===== src/rtl/mmu_l1tlb_refill_ctrl.sv =====
// L1 TLB refill sequencer: arbitrates ITLB/DTLB misses, issues one PTW walk,
// writes the returned entry into the L1 TLB and signals completion.
module mmu_l1tlb_refill_ctrl #(
    parameter int VPN_W = 20,
    parameter int PPN_W = 22
) (
    input  logic             clk,
    input  logic             rst,
    input  logic [1:0]       i_req_valid_2,
    input  logic [VPN_W-1:0] i_req_vpn_0,
    input  logic [VPN_W-1:0] i_req_vpn_1,
    input  logic             i_flush,
    output logic             o_ptw_valid,
    input  logic             i_ptw_ready,
    output logic [VPN_W-1:0] o_ptw_vpn,
    input  logic             i_ptw_resp_valid,
    input  logic [PPN_W-1:0] i_ptw_resp_ppn,
    input  logic             i_ptw_resp_super,
    input  logic             i_ptw_resp_fault,
    output logic [1:0]       o_write_en_2,
    output logic [VPN_W-1:0] o_write_vpn,
    output logic [PPN_W-1:0] o_write_ppn,
    output logic [1:0]       o_done_2,
    output logic             o_done_fault,
    output logic             o_busy
);

    typedef enum logic [2:0] {
        IDLE,
        REQ,
        WAIT,
        WRITE,
        DONE
    } state_e;

    state_e           state_q, state_d;
    logic             rr_q, rr_d;
    logic             abort_q, abort_d;
    logic [VPN_W-1:0] vpn_q, vpn_d;
    logic [1:0]       gnt_q, gnt_d;
    logic [PPN_W-1:0] ppn_q, ppn_d;
    logic             super_q, super_d;
    logic             fault_q, fault_d;

    // State and refill context registers
    always_ff @(posedge clk or posedge rst) begin
        if (rst) begin
            state_q <= IDLE;
            rr_q    <= 1'b0;
            abort_q <= 1'b0;
            vpn_q   <= '0;
            gnt_q   <= '0;
            ppn_q   <= '0;
            super_q <= 1'b0;
            fault_q <= 1'b0;
        end else begin
            state_q <= state_d;
            rr_q    <= rr_d;
            abort_q <= abort_d;
            vpn_q   <= vpn_d;
            gnt_q   <= gnt_d;
            ppn_q   <= ppn_d;
            super_q <= super_d;
            fault_q <= fault_d;
        end
    end

    // Next-state logic: arbitration, walk handshake, abort tracking
    always_comb begin
        state_d = state_q;
        rr_d    = rr_q;
        abort_d = abort_q;
        vpn_d   = vpn_q;
        gnt_d   = gnt_q;
        ppn_d   = ppn_q;
        super_d = super_q;
        fault_d = fault_q;
        unique case (state_q)
            IDLE: begin
                if (!i_flush && (|i_req_valid_2)) begin
                    state_d = REQ;
                    if (&i_req_valid_2) begin
                        if (i_req_vpn_0 == i_req_vpn_1) begin
                            // Same page missed on both ports: one walk serves both
                            gnt_d = 2'b11;
                            vpn_d = i_req_vpn_0;
                        end else if (rr_q) begin
                            gnt_d = 2'b10;
                            vpn_d = i_req_vpn_1;
                            rr_d  = 1'b0;
                        end else begin
                            gnt_d = 2'b01;
                            vpn_d = i_req_vpn_0;
                            rr_d  = 1'b1;
                        end
                    end else if (i_req_valid_2[0]) begin
                        gnt_d = 2'b01;
                        vpn_d = i_req_vpn_0;
                        rr_d  = 1'b1;
                    end else begin
                        gnt_d = 2'b10;
                        vpn_d = i_req_vpn_1;
                        rr_d  = 1'b0;
                    end
                end
            end
            REQ: begin
                if (i_flush) begin
                    // An accepted walk must still be drained, but its result dropped
                    if (i_ptw_ready) begin
                        state_d = WAIT;
                        abort_d = 1'b1;
                    end else begin
                        state_d = IDLE;
                    end
                end else if (i_ptw_ready) begin
                    state_d = WAIT;
                end
            end
            WAIT: begin
                if (i_ptw_resp_valid) begin
                    ppn_d   = i_ptw_resp_ppn;
                    super_d = i_ptw_resp_super;
                    fault_d = i_ptw_resp_fault;
                    if (abort_q || i_flush) begin
                        state_d = IDLE;
                        abort_d = 1'b0;
                    end else if (i_ptw_resp_fault) begin
                        state_d = DONE;
                    end else begin
                        state_d = WRITE;
                    end
                end else if (i_flush) begin
                    abort_d = 1'b1;
                end
            end
            WRITE: state_d = DONE;
            DONE:  state_d = IDLE;
            default: state_d = IDLE;
        endcase
    end

    assign o_ptw_valid  = (state_q == REQ);
    assign o_ptw_vpn    = vpn_q;
    assign o_write_en_2 = (state_q == WRITE) ? (super_q ? 2'b10 : 2'b01) : 2'b00;
    assign o_write_vpn  = vpn_q;
    assign o_write_ppn  = ppn_q;
    assign o_done_2     = (state_q == DONE) ? gnt_q : 2'b00;
    assign o_done_fault = (state_q == DONE) && fault_q;
    assign o_busy       = (state_q != IDLE);

endmodule


===== config.mk =====
export PLATFORM = ihp-sg13g2
export DESIGN_NAME = mmu_l1tlb_refill_ctrl
export DESIGN_NICKNAME = d
export VERILOG_FILES = /design/src/rtl/mmu_l1tlb_refill_ctrl.sv
export SDC_FILE = /design/constraint.sdc
export NUM_CORES = 1
export LEC_CHECK = 0
export BUFFER_PORTS_ARGS = -buffer_cell sg13g2_buf_1
export CORE_AREA = 25 25 152 155
export CTS_BUF_LIST = sg13g2_buf_2
export DETAILED_ROUTE_END_ITERATION = 8
export DIE_AREA = 0 0 177 180
export GPL_TIMING_DRIVEN = 0
export HOLD_SLACK_MARGIN = 0.02
export PLACE_DENSITY_LB_ADDON = 0.05
export SYNTH_ARGS = -nofsm -noshare
export SYNTH_HDL_FRONTEND = slang
export SYNTH_SLANG_ARGS = --single-unit

===== constraint.sdc =====
create_clock -name clk -period 1.9 [get_ports clk]
set_clock_uncertainty 0.15 [all_clocks]
set_input_delay 0.38 -clock clk [delete_from_list [all_inputs] [get_ports clk]]
set_output_delay 0.38 -clock clk [all_outputs]
set_load 0.02 [all_outputs]

; Word-level counts from Yosys, hierarchy flattened
; Cells that the tools add are included.
[word_totals]
regBits = 51
word_cells = 64
[op_classes]
eq_ne = 13
muxes = 29
reduce_logical = 14
[ops]
columns = operator, n
row1 = 20-bit two-way mux, 4
row2 = 20-bit == test, 1
row3 = 3-bit two-way mux, 6
row4 = 2-bit two-way mux, 8
row5 = 3-bit one-hot mux with 4 select lines, 1
row6 = 1-bit two-way mux, 9
row7 = 2-bit != test (second input constant), 4
row8 = 3-bit by 2-bit == test with 1-bit output (second input constant), 2
row9 = 3-bit != test (second input constant), 2
row10 = 2-bit AND reduction, 3
row11 = 3-bit AND reduction, 2
row12 = 5-bit AND reduction, 1
row13 = 3-bit by 1-bit == test with 1-bit output (second input constant), 1
row14 = 3-bit == test (second input constant), 1
row15 = 3-bit zero test, 1
row16 = 3-bit by 2-bit != test with 1-bit output (second input constant), 1
row17 = 3-bit nonzero test, 1
row18 = 1-bit logical AND, 2
row19 = 2-bit by 1-bit != test with 1-bit output (second input constant), 1
row20 = 1-bit one-hot mux with 2 select lines, 1
row21 = 2-bit nonzero test, 1
row22 = 2-bit OR reduction, 1
row23 = 1-bit zero test, 1
row24 = 1-bit logical OR, 1

; Logic depth before layout (Yosys ltp)
; Gate-level depths: netlist of run 1.
[logic_depth]
ltp_word = 4
mapped_depth = 6
depth_no_buf = 5

; Least setup slack after synthesis of run 1
; OpenSTA, ideal clock, no wires.
[synth_timing]
path_type = input port to flip-flop
startpoint = input i_req_valid_2[0]
endpoint = register vpn_q[10] (netlist: o_ptw_vpn[10])
arrival_time_ns = 1.074
path_slack_ns = 0.553
path_stages = 5
path_cell_list = inv_1 a21oi_1 buf_1 mux2_1 mux2_1
[synth_via]
elab_chain_cells = 3
[synth_lines]
columns = item, line_no
row1 = start: declaration, 9  ; input logic [1:0] i_req_valid_2,
row2 = 2-bit OR reduction, 80  ; if (!i_flush && (|i_req_valid_2)) begin
row3 = 1-bit logical AND, 80
row4 = 2-bit AND reduction (no source line), -
row5 = end signal: assignment, 60  ; vpn_q <= vpn_d;
row6 = end: declaration, 39  ; logic [VPN_W-1:0] vpn_q, vpn_d;
; Parallel ways exist; a longest one is shown, timed or not.
; A chain may end at the register's enable or synchronous reset.

; Final worst setup path of run 1
[layout_timing]
startpoint = register state_q[2]
endpoint = output o_done_2[0]
[layout_via]
elab_chain_cells = 2
[layout_lines]
columns = item, line_no
row1 = start: declaration, 36  ; state_e state_q, state_d;
row2 = start signal: assignment, 57  ; state_q <= state_d;
row3 = 3-bit == test, 148  ; assign o_done_2 = (state_q == DONE) ? gnt_q : 2'b00;
row4 = 2-bit two-way mux, 148
row5 = end: declaration, 23  ; output logic [1:0] o_done_2,
; No other way between the ends.

==> results.md, run 1 <==
* Run status: completed
* Crit path cell chain: buf_8 > buf_1 > and3_1 > and2_1 > buf_1
* Final instance area at 6027 µm²
* Max-fanout violation count at 0
* Worst Path Arrival at 1.11 ns
* Sequential area share after synthesis at 52.54%
* CP max FO at 8
* Gr usage total at 5.280%
* Period utilisation layout at 86.25%
* DRC at 0
* Gr ovfl total at 0
* Filler cells at 1060
* DP Area at 5880 µm²
* Antenna viol nets, final at 0
* Worst path max stage delay at 0.21 ns
* Worst Hold Class: primary input to flop
* Syn Area/Cell at 21.42 µm²
* Detailed-route wire length at 12.38 mm
* Tapcells at 0
* Port Buffers at 139
* Netlist cell types at 27
* Initial antenna violation count at 0
* FP Rows at 34
* Die area at 31860 µm²
* Post-Synthesis Cells at 222
* Synth Register Bits at 51
* CTS tree: built
* RD Place Congestion at 0.5662
* Buf/Inv on CP at 3
* Unrepaired setup endpoints after global routing: false
* Gate family responsible for the most delay along the worst path: buffers and inverters
* Worst-Margin Slew at 0.3600 ns
* Fraction of layout cells with a size suffix above 1 at 4.822%
* Leak Pwr at 0.6614 µW
* Drt first pass iters at 3
* Pwr Density at 737.6 nW/µm²
* Area occupied by multi-input gates at 1980 µm²
* Total CTS buffers at 9
* Largest net degree at the start of global routing at 9
* Initial DRC count at 71
* Final worst slack at 0.2612 ns
* Max Cap Viol at 0
* H-tree levels at 3
* Die W at 177 µm
* Starting Density at 29.31%
* Via/cell ratio at 5.244
* Post-route setup TNS at 0 ns
* Register area at 2498 µm²
* Worst-path clk slew at 0.08 ns
* Fin util at 37.15%
* Synthesis-to-layout area growth at 26.75%
* Slowest cell on crit path: dfrbpq_1
* Max VDD drop at 4.747 mV
* Nets at 462
* Final Hold Vio Count at 0
* Final setup violation count at 0
* Slew Limit Headroom at 85.64%
* Die H at 180 µm
* Core area at 16220 µm²
* Root buf cell: buf_2
* Slew Limit Fails at 0
* Routed length per instance at 31.42 µm
* Place WS at 0.06617 ns
* Worst Setup End Kind: primary output
* Cell mode on critical path: buf_1
* Synth Cell Area at 4756 µm²
* Critical Path RT at 1.37 ns
* Crit Path Class: flop to primary output
* Crit start category: flop
* Vias in the first global route at 2434
* CTS sink cnt at 51
* # diodes at 0
* Min Tclk post-route at 1.639 ns
* Max Fclk at 0.6102 GHz
* Number of top-level pins at 140
* Worst reg2reg setup slack at 0.29 ns
* Vias at 2066
* Post-CTS sizing at 0
* Syn Nets at 293
* Max clock buf depth at 2
* Yosys warns at 1
* Clock Latency Late Sink at 0.27 ns
* First-pass GRT wire length at 18.04 mm
* Dpl hpwl at 10.41 mm
## where the power goes
part,switching [µW],internal (µW)
Clock,240,102
Sequential,205,2170
Combinational,928,803
Total,1370,3070
## placed cells by master (no fill, tap or decap), drive strengths merged
master / count
xor2: 4
and3: 2
dfrbpq: 51
nand4: 3
and4: 1
xnor2: 16
nand2b: 4
inv: 9
nand3: 4
nor3: 5
and2: 6
nor2: 13
a21o: 1
nor4: 4
o21ai: 1
a221oi: 1
a21oi: 6
nor2b: 1
mux2: 64
or3: 1
buf: 195
nand2: 1
nand3b: 1
## cell type report
| class | count | area share [%] |
|---|---|---|
| Multi-Input combinational cell | 139 | 32.84 |
| Buffer | 28 | 4.244 |
| Clock inverter | 5 | 0.4515 |
| Timing Repair Buffer | 158 | 19.30 |
| Clock buffer | 9 | 1.355 |
| Sequential cell | 51 | 41.45 |
| Inverter | 4 | 0.3612 |
## worst reg2reg max path: stages (launching register included)
cell	delay, ns
dfrbpq_1	0.20
buf_8	0.07
buf_1	0.13
or3_2	0.22
nor3_2	0.10
buf_8	0.11
buf_8	0.07
buf_1	0.23
mux2_1	0.22
## registers in the layout, summed over array words and instances (netlist names)
name	cells
o_write_ppn	22
o_ptw_vpn	20
state_q	3
gnt_q	2
abort_q	1
fault_q	1
rr_q	1
super_q	1
## repair_timing
action,4_1_cts,5_1_grt
setup endpoints to repair,0,6
hold buffers,0,0
setup buffers,0,3
## worst paths after layout
kind / from / endpoint / cells past startpoint
worst max-delay path: state_q[2] / o_done_2[0] / 5
worst min register to register: gnt_q[1] / gnt_q[1] / 2
min in group asynchronous: rst / o_ptw_vpn[6] / 3
worst min-delay path: i_ptw_resp_ppn[13] / o_write_ppn[13] / 2
max in group asynchronous: rst / o_ptw_vpn[4] / 5
worst max register to register: state_q[2] / o_ptw_vpn[9] / 8
## Yosys cell counts
library cell,n,area (µm²)
nand4_1,3,32.66
mux2_2,2,39.92
buf_1,23,166.9
and4_1,1,14.52
mux2_1,62,1125
nand3_1,4,36.29
a21o_1,1,12.70
xor2_1,4,58.06
or3_2,1,14.52
nor3_2,1,16.33
nand3b_1,1,12.70
inv_1,4,21.77
nor3_1,4,36.29
xnor2_1,16,232.2
and2_1,6,54.43
buf_8,3,70.76
a221oi_1,1,14.52
dfrbpq_1,51,2498
nor4_1,4,43.55
buf_2,2,18.14
nor2_1,13,94.35
and3_1,2,25.40
nand2b_1,4,36.29
nand2_1,1,7.258
a21oi_1,6,54.43
nor2b_1,1,9.072
o21ai_1,1,9.072
## routing by layer
metal	global-route usage, %	wire, µm
Metal5	0	0
Metal3	9.264	6190
Metal4	0	15
Metal2	12.10	6175
## per-stage QoR
stage / power (µW) / hold WS (ns) / instances
3_3_place_gp: 4155 / 0.1442 / 361
3_5_place_dp: 4171 / 0.1442 / 377
4_1_cts: 4509 / 0.1131 / 391
5_1_grt: 4726 / 0.08239 / 394
6_report: 4446 / 0.1365 / 394
2_1_floorplan: 3518 / 0.1231 / 222
## cells by family after synthesis
kind of cell	share of synthesized area [%]
muxes	24.49
buffers and inverters	5.837
and+or+nand+nor	9.119
DFF	52.54
xor gates and xnor gates	6.105
AOI/OAI and AO/OA	1.908
Note: power is estimated with default switching activity, not from simulation.
==> run 2, diff against run 1 <==
--- a/config.mk
+++ b/config.mk
@@ -7,7 +7,7 @@
 export LEC_CHECK = 0
 export BUFFER_PORTS_ARGS = -buffer_cell sg13g2_buf_1
 export CORE_AREA = 25 25 152 155
-export CTS_BUF_LIST = sg13g2_buf_2
+export CTS_BUF_LIST = sg13g2_buf_8 sg13g2_buf_16
 export DETAILED_ROUTE_END_ITERATION = 8
 export DIE_AREA = 0 0 177 180
 export GPL_TIMING_DRIVEN = 0
==> run 2 against run 1 <==
Effect of this change:
- first-iteration DRC count is 7.0% higher
- sequential power hardly changed
- die area stayed put
- via count is 0.87% higher
- hold slack better by 0.019 ns
- flip-flop and latch count stayed put
- cell count is 0.76% lower
- critical path depth is 2 higher
- register-to-register slack worse by 0.16 ns
- utilization is 0.57 points higher
- non-clock buffer count is 3 lower
- largest cell class unchanged
==> results.md, run 2 (synthesis results as in run 1) <==
* NetSw at 1403 µW (+2.2%)
* Detailed-route wire length at 12.36 mm (-0.15%)
* FP Rows at 34 (unchanged)
* Largest net degree at the start of global routing at 9 (unchanged)
* Filler cells at 1051 (-0.85%)
* Sequential share of power at 50.5% (-2.8 points)
* Crit Path Class: flop to flop
* DRC at 0 (unchanged)
* Pwr Density at 774.1 nW/µm² (+4.9%)
* Worst-path clk slew at 0.03 ns (-0.05 ns)
* Die H at 180 µm (unchanged)
* Most common library cell in the layout ignoring fill and taps: buf_1
* CTS hold repair buffers at 0 (unchanged)
* Number of top-level pins at 140 (unchanged)
* Critical Path RT at 1.81 ns (+0.44 ns)
* Initial DRC count at 76 (+7.0%)
* Hold Path Cell Cnt at 2 (unchanged)
* Min Tclk post-route at 1.773 ns (+0.1344 ns)
* Vias in the first global route at 2436 (+0.082%)
* CTS tree: built
* Crit path from: state_q[2]
* Worst Setup End Kind: flop
* Via/cell ratio at 5.330 (+1.6%)
* Post-route setup TNS at 0 ns (unchanged)
* CTS sink cnt at 51 (unchanged)
* Initial antenna violation count at 0 (unchanged)
* Slew Limit Fails at 0 (unchanged)
* Largest register FFs at 22 (unchanged)
* Period utilisation layout at 93.33% (+7.1 points)
* Worst Path Arrival at 1.68 ns (+0.57 ns)
* Switching share of power at 29.62% (-1.3 points)
* Total CTS buffers at 9 (unchanged)
* First-pass GRT wire length at 18.02 mm (-0.12%)
* Root buf cell: buf_8
* Nets at 459 (-0.65%)
* Post-CTS sizing at 0 (unchanged)
* Synthesis-to-layout area growth at 28.69%
* Fin util at 37.72% (+0.57 points)
* Clock share of power at 13.4% (+5.7 points)
* Run status: completed
* Starting Density at 29.31% (unchanged)
* Cells on worst reg2reg path at 7 (-1)
* Most frequent cells in the layout: 178 x buf_1, 62 x mux2_1, 51 x dfrbpq_1
* Port Buffers at 139 (unchanged)
* CP max FO at 8 (unchanged)
* Die W at 177 µm (unchanged)
* Antenna viol nets, final at 0 (unchanged)
* Slew Limit Headroom at 85.72% (about the same)
* Die area at 31860 µm² (unchanged)
* Clock Latency Late Sink at 0.18 ns (-0.09 ns)
* Tapcells at 0 (unchanged)
* Unrepaired setup endpoints after global routing: false
* Max clock buf depth at 2 (unchanged)
* Critical R2R Capture: o_ptw_vpn[9]
* Fraction of layout cells with a size suffix above 1 at 4.604% (-0.22 points)
* Gr ovfl total at 0 (unchanged)
* Leak Pwr at 0.6594 µW (-0.29%)
* Final Hold Vio Count at 0 (unchanged)
* Final setup violation count at 0 (unchanged)
* # diodes at 0 (unchanged)
* Setup bufs post-CTS at 0 (unchanged)
* Max VDD drop at 7.448 mV (+57%)
* Drt first pass iters at 3 (unchanged)
* Max-fanout violation count at 0 (unchanged)
* Critical R2R Launch: state_q[2]
* RD Place Congestion at 0.5662 (unchanged)
* Dpl hpwl at 10.41 mm (unchanged)
* Worst reg2reg setup slack at 0.13 ns (-0.16 ns)
* Hold EP: gnt_q[1]
* Worst Hold Class: flop to flop
* Max Fclk at 0.5640 GHz (-7.6%)
* Worst-Margin Slew at 0.3579 ns (-0.002027 ns)
* Routed length per instance at 31.62 µm (+0.62%)
* H-tree levels at 3 (unchanged)
* Vias at 2084 (+0.87%)
* Worst hold start: gnt_q[1]
* Logic gate share of total power at 36.1% (-2.8 points)
* Gr usage total at 5.298% (+0.018 points)
* Pint at 3333 µW (+8.5%)
* Crit start category: flop
* Max Cap Viol at 0 (unchanged)
* Core area at 16220 µm² (unchanged)
==> run 2: cell types whose count changed in the layout (fill, tap and decap cells not counted) <==
cell / previous run / this run
buf_1: 180 / 178
buf_8: 4 / 12
buf_2: 11 / 2
==> run 2: how the worst max path moves through the flow <==
stage	endpoint	slack [ns]	depth (start not counted)
2_1_floorplan	abort_q	0.27	1
3_3_place_gp	o_ptw_vpn[15]	-0.27	2
3_5_place_dp	o_ptw_vpn[10]	0.07	7
4_1_cts	o_ptw_vpn[9]	0.06	7
5_1_grt	o_ptw_vpn[9]	0.005	7
6_report	o_ptw_vpn[9]	0.13	7
==> run 2: worst max-delay path: stages, from the launching register on <==
cell	delay, ns
dfrbpq_1	0.18
buf_8	0.07
buf_1	0.13
or3_2	0.22
nor3_2	0.28
buf_8	0.16
buf_1	0.24
mux2_1	0.22
==> run 2: metal layers <==
| layer | global-route usage (%) | up-vias | wire length (µm) |
|---|---|---|---|
| Metal2 | 12.10 | 946 | 6149 |
| Metal3 | 9.330 | 4 | 6197 |
| Metal1 | - | 1134 | - |
| Metal5 | 0 | - | 0 |
| Metal4 | 0 | 0 | 15 |
==> run 2: power by group through the flow <==
stage / Combinational [µW] / Clock, µW / Sequential, µW
3_3_place_gp: 1740 / 0 / 2410
5_1_grt: 1870 / 699 / 2460
4_1_cts: 1760 / 657 / 2400
2_1_floorplan: 899 / 0 / 2620
6_report: 1710 / 633 / 2390
3_5_place_dp: 1760 / 0 / 2410
==> run 2: through the flow <==
stage / setup WS [ns] / std cells / total power, µW / cell area, µm² / hold slack (ns)
2_1_floorplan: 0.2698 / 222 / 3518 / 4756 / 0.1231
3_3_place_gp: -0.2654 / 361 / 4155 / 5764 / 0.1442
3_5_place_dp: 0.06617 / 377 / 4171 / 5880 / 0.1442
4_1_cts: 0.05677 / 391 / 4825 / 6120 / 0.1560
5_1_grt: 0.004543 / 391 / 5026 / 6120 / 0.1745
6_report: 0.1268 / 391 / 4737 / 6120 / 0.1555
==> run 2: area by class of cell <==
type	count	area, µm²	share of cell area, %
sequential	51	2498	40.82
buffer	28	255.8	4.180
multi-input combinational	139	1980	32.35
inverter	4	21.77	0.3558
clock inverter	5	27.22	0.4447
clock buffer	9	212.3	3.469
timing repair buffer	155	1125	18.38
==> run 3, diff against run 2 <==
--- a/config.mk
+++ b/config.mk
@@ -6,10 +6,10 @@
 export NUM_CORES = 1
 export LEC_CHECK = 0
 export BUFFER_PORTS_ARGS = -buffer_cell sg13g2_buf_1
-export CORE_AREA = 25 25 152 155
+export CORE_AREA = 25 25 158 122
 export CTS_BUF_LIST = sg13g2_buf_8 sg13g2_buf_16
 export DETAILED_ROUTE_END_ITERATION = 8
-export DIE_AREA = 0 0 177 180
+export DIE_AREA = 0 0 183 147
 export GPL_TIMING_DRIVEN = 0
 export HOLD_SLACK_MARGIN = 0.02
 export PLACE_DENSITY_LB_ADDON = 0.05
==> constraint.sdc (replaced) <==
create_clock -name clk -period 2.2 [get_ports clk]
set_clock_uncertainty 0.15 [all_clocks]
set_input_delay 0.44 -clock clk [delete_from_list [all_inputs] [get_ports clk]]
set_output_delay 0.44 -clock clk [all_outputs]
set_load 0.02 [all_outputs]
==> run 3 against run 2 <==
Effect of this change:
- utilization is 11 points higher
- fmax fell by 0.14%
- final area unchanged
- combinational power decreased by 13%
- clock power down 14%
- via count decreased by 1.5%
- global-route usage increased by 0.81 points
- wire length down 1.9%
- cell count stayed put
- non-clock buffer count did not move
==> results.md, run 3 (synthesis results as in run 1) <==
* Core area at 12520 µm² (-23%)
* H-tree levels at 3 (unchanged)
* Antenna viol nets, final at 0 (unchanged)
* Unrepaired setup endpoints after global routing: false
* CP max FO at 8 (unchanged)
* Worst Hold Class: flop to flop
* Most common library cell in the layout ignoring fill and taps: buf_1
* Worst reg2reg setup slack at 0.42 ns (+0.30 ns)
* Worst path max stage delay at 0.29 ns (about the same)
* Tapcells at 0 (unchanged)
* CTS sink cnt at 51 (unchanged)
* Clock Latency Late Sink at 0.17 ns (about the same)
* Vias at 2052 (-1.5%)
* Drt first pass iters at 4 (+1)
* Pwr Density at 669.3 nW/µm² (-14%)
* Crit path cell chain: buf_8 > buf_1 > or3_2 > nor3_2 > buf_8 > buf_1 > mux2_1
* Port Buffers at 139 (unchanged)
* DRC at 0 (unchanged)
* Period utilisation layout at 80.71% (-13 points)
* Slew Limit Fails at 0 (unchanged)
* Worst Path Arrival at 1.68 ns (about the same)
* Critical Path RT at 2.11 ns (+0.30 ns)
* Cells on worst reg2reg path at 7 (unchanged)
* Hold Path Cell Cnt at 2 (unchanged)
* Nets at 459 (unchanged)
* Most frequent cells in the layout: 178 x buf_1, 62 x mux2_1, 51 x dfrbpq_1
* Root buf cell: buf_8
* Max Fclk at 0.5632 GHz (-0.14%)
* CTS hold repair buffers at 0 (unchanged)
* WL Metal3 at 5.898 mm (-4.8%)
* Worst Setup End Kind: flop
* Max Cap Viol at 0 (unchanged)
* # diodes at 0 (unchanged)
* Fraction of layout cells with a size suffix above 1 at 4.604% (unchanged)
* Post-route setup TNS at 0 ns (unchanged)
* Hold EP: abort_q
* Wire length on Metal4 at 54 µm (+260%)
* Buf/Inv on CP at 4 (unchanged)
* Routed length per instance at 31.03 µm (-1.9%)
* RD Place Congestion at 0.5626 (-0.64%)
* Max clock buf depth at 2 (unchanged)
* Final non-filler cell total at 391 (unchanged)
* Worst-path clk slew at 0.03 ns (about the same)
* Crit start category: flop
* Critical R2R Launch: state_q[2]
* Dpl hpwl at 10.32 mm (-0.89%)
* Run status: completed
* Min Tclk post-route at 1.776 ns (+0.002439 ns)
* Crit Path Class: flop to flop
* Die H at 147 µm (-18%)
* Worst hold start: abort_q
* Worst-Margin Slew at 0.3887 ns (+0.03079 ns)
* Initial antenna violation count at 0 (unchanged)
* Critical R2R Capture: o_ptw_vpn[13]
* Slowest cell on crit path: nor3_2
* Max-fanout violation count at 0 (unchanged)
* Starting Density at 37.99% (+8.7 points)
* Initial DRC count at 86 (+13%)
* Die W at 183 µm (+3.4%)
* CTS tree: built
* Largest net degree at the start of global routing at 9 (unchanged)
* Largest register FFs at 22 (unchanged)
* Post-CTS sizing at 0 (unchanged)
* Final Hold Vio Count at 0 (unchanged)
* Leak Pwr at 0.4308 µW (-35%)
* Gr usage total at 6.111% (+0.81 points)
* First-pass GRT wire length at 17.51 mm (-2.8%)
* DRT Metal2 WL at 6.179 mm (+0.49%)
* Gate family responsible for the most delay along the worst path: buffers and inverters
* FP Rows at 25 (-26%)
* Via/cell ratio at 5.248 (-1.5%)
* Synthesis-to-layout area growth at 28.69% (unchanged)
* Die area at 26900 µm² (-16%)
* Final setup violation count at 0 (unchanged)
* Placed instance count at 377 (unchanged)
* Total CTS buffers at 9 (unchanged)
* Gr ovfl total at 0 (unchanged)
* Vias in the first global route at 2305 (-5.4%)
* Detailed-route wire length at 12.13 mm (-1.9%)
* Max VDD drop at 9.401 mV (+26%)
* Slew Limit Headroom at 84.50% (-1.2 points)
* Number of top-level pins at 140 (unchanged)
* Setup bufs post-CTS at 0 (unchanged)
-- run 3: cell counts in the layout (fill, tap and decap cells not counted) --
Identical to the previous run, type by type.
-- run 3: worst max-delay path by stage --
| stage | slack [ns] | cells after the start | to | startpoint |
|---|---|---|---|---|
| 6_report | 0.42 | 7 | o_ptw_vpn[13] | state_q[2] |
| 4_1_cts | 0.41 | 7 | o_ptw_vpn[13] | state_q[2] |
| 5_1_grt | 0.30 | 7 | o_ptw_vpn[13] | state_q[2] |
| 3_5_place_dp | 0.41 | 5 | o_ptw_vpn[13] | i_flush |
| 2_1_floorplan | 0.51 | 1 | abort_q | rst |
| 3_3_place_gp | 0.03 | 2 | o_ptw_vpn[15] | rst |
-- run 3: layout make-up --
type	count	area, µm²
Fill cell	742	6399
Inverter	4	21.77
Sequential cell	51	2498
Buffer	28	255.8
Multi-Input combinational cell	139	1980
Timing Repair Buffer	155	1125
Clock buffer	9	212.3
Clock inverter	5	27.22
-- run 3: where the power goes --
| part | internal, µW | total [µW] | switching (µW) |
|---|---|---|---|
| sequential | 1890 | 2060 | 175 |
| combinational | 682 | 1490 | 804 |
| clock | 308 | 546 | 237 |
| total | 2880 | 4100 | 1220 |
-- run 3: metrics by stage --
step | hold slack, ns | power [µW] | area (µm²) | utilization, % | setup WS, ns
after floorplan | 0.1231 | 3038 | 4756 | - | 0.5098
after global placement | 0.1445 | 3568 | 5764 | 46.04 | 0.03129
after detailed placement | 0.1477 | 3601 | 5880 | 46.97 | 0.4115
after CTS | 0.1565 | 4157 | 6120 | 48.88 | 0.4095
after global routing | 0.1754 | 4331 | 6120 | 48.88 | 0.2995
final | 0.1570 | 4096 | 6120 | 48.88 | 0.4244
-- run 3: metal layers --
| metal | share of wire [%] | vias up | global-route usage (%) |
|---|---|---|---|
| Metal5 | 0 | - | 0 |
| Metal4 | 0.45 | 0 | 0 |
| Metal2 | 51 | 917 | 14.05 |
| Metal1 | - | 1127 | - |
| Metal3 | 49 | 8 | 10.72 |
-- run 3: worst reg2reg max path, stage delays in order, from the launching register on --
cell and delay [ns]:
dfrbpq_1 0.18, buf_8 0.07, buf_1 0.13, or3_2 0.22, nor3_2 0.29, buf_8 0.17
buf_1 0.23, mux2_1 0.22
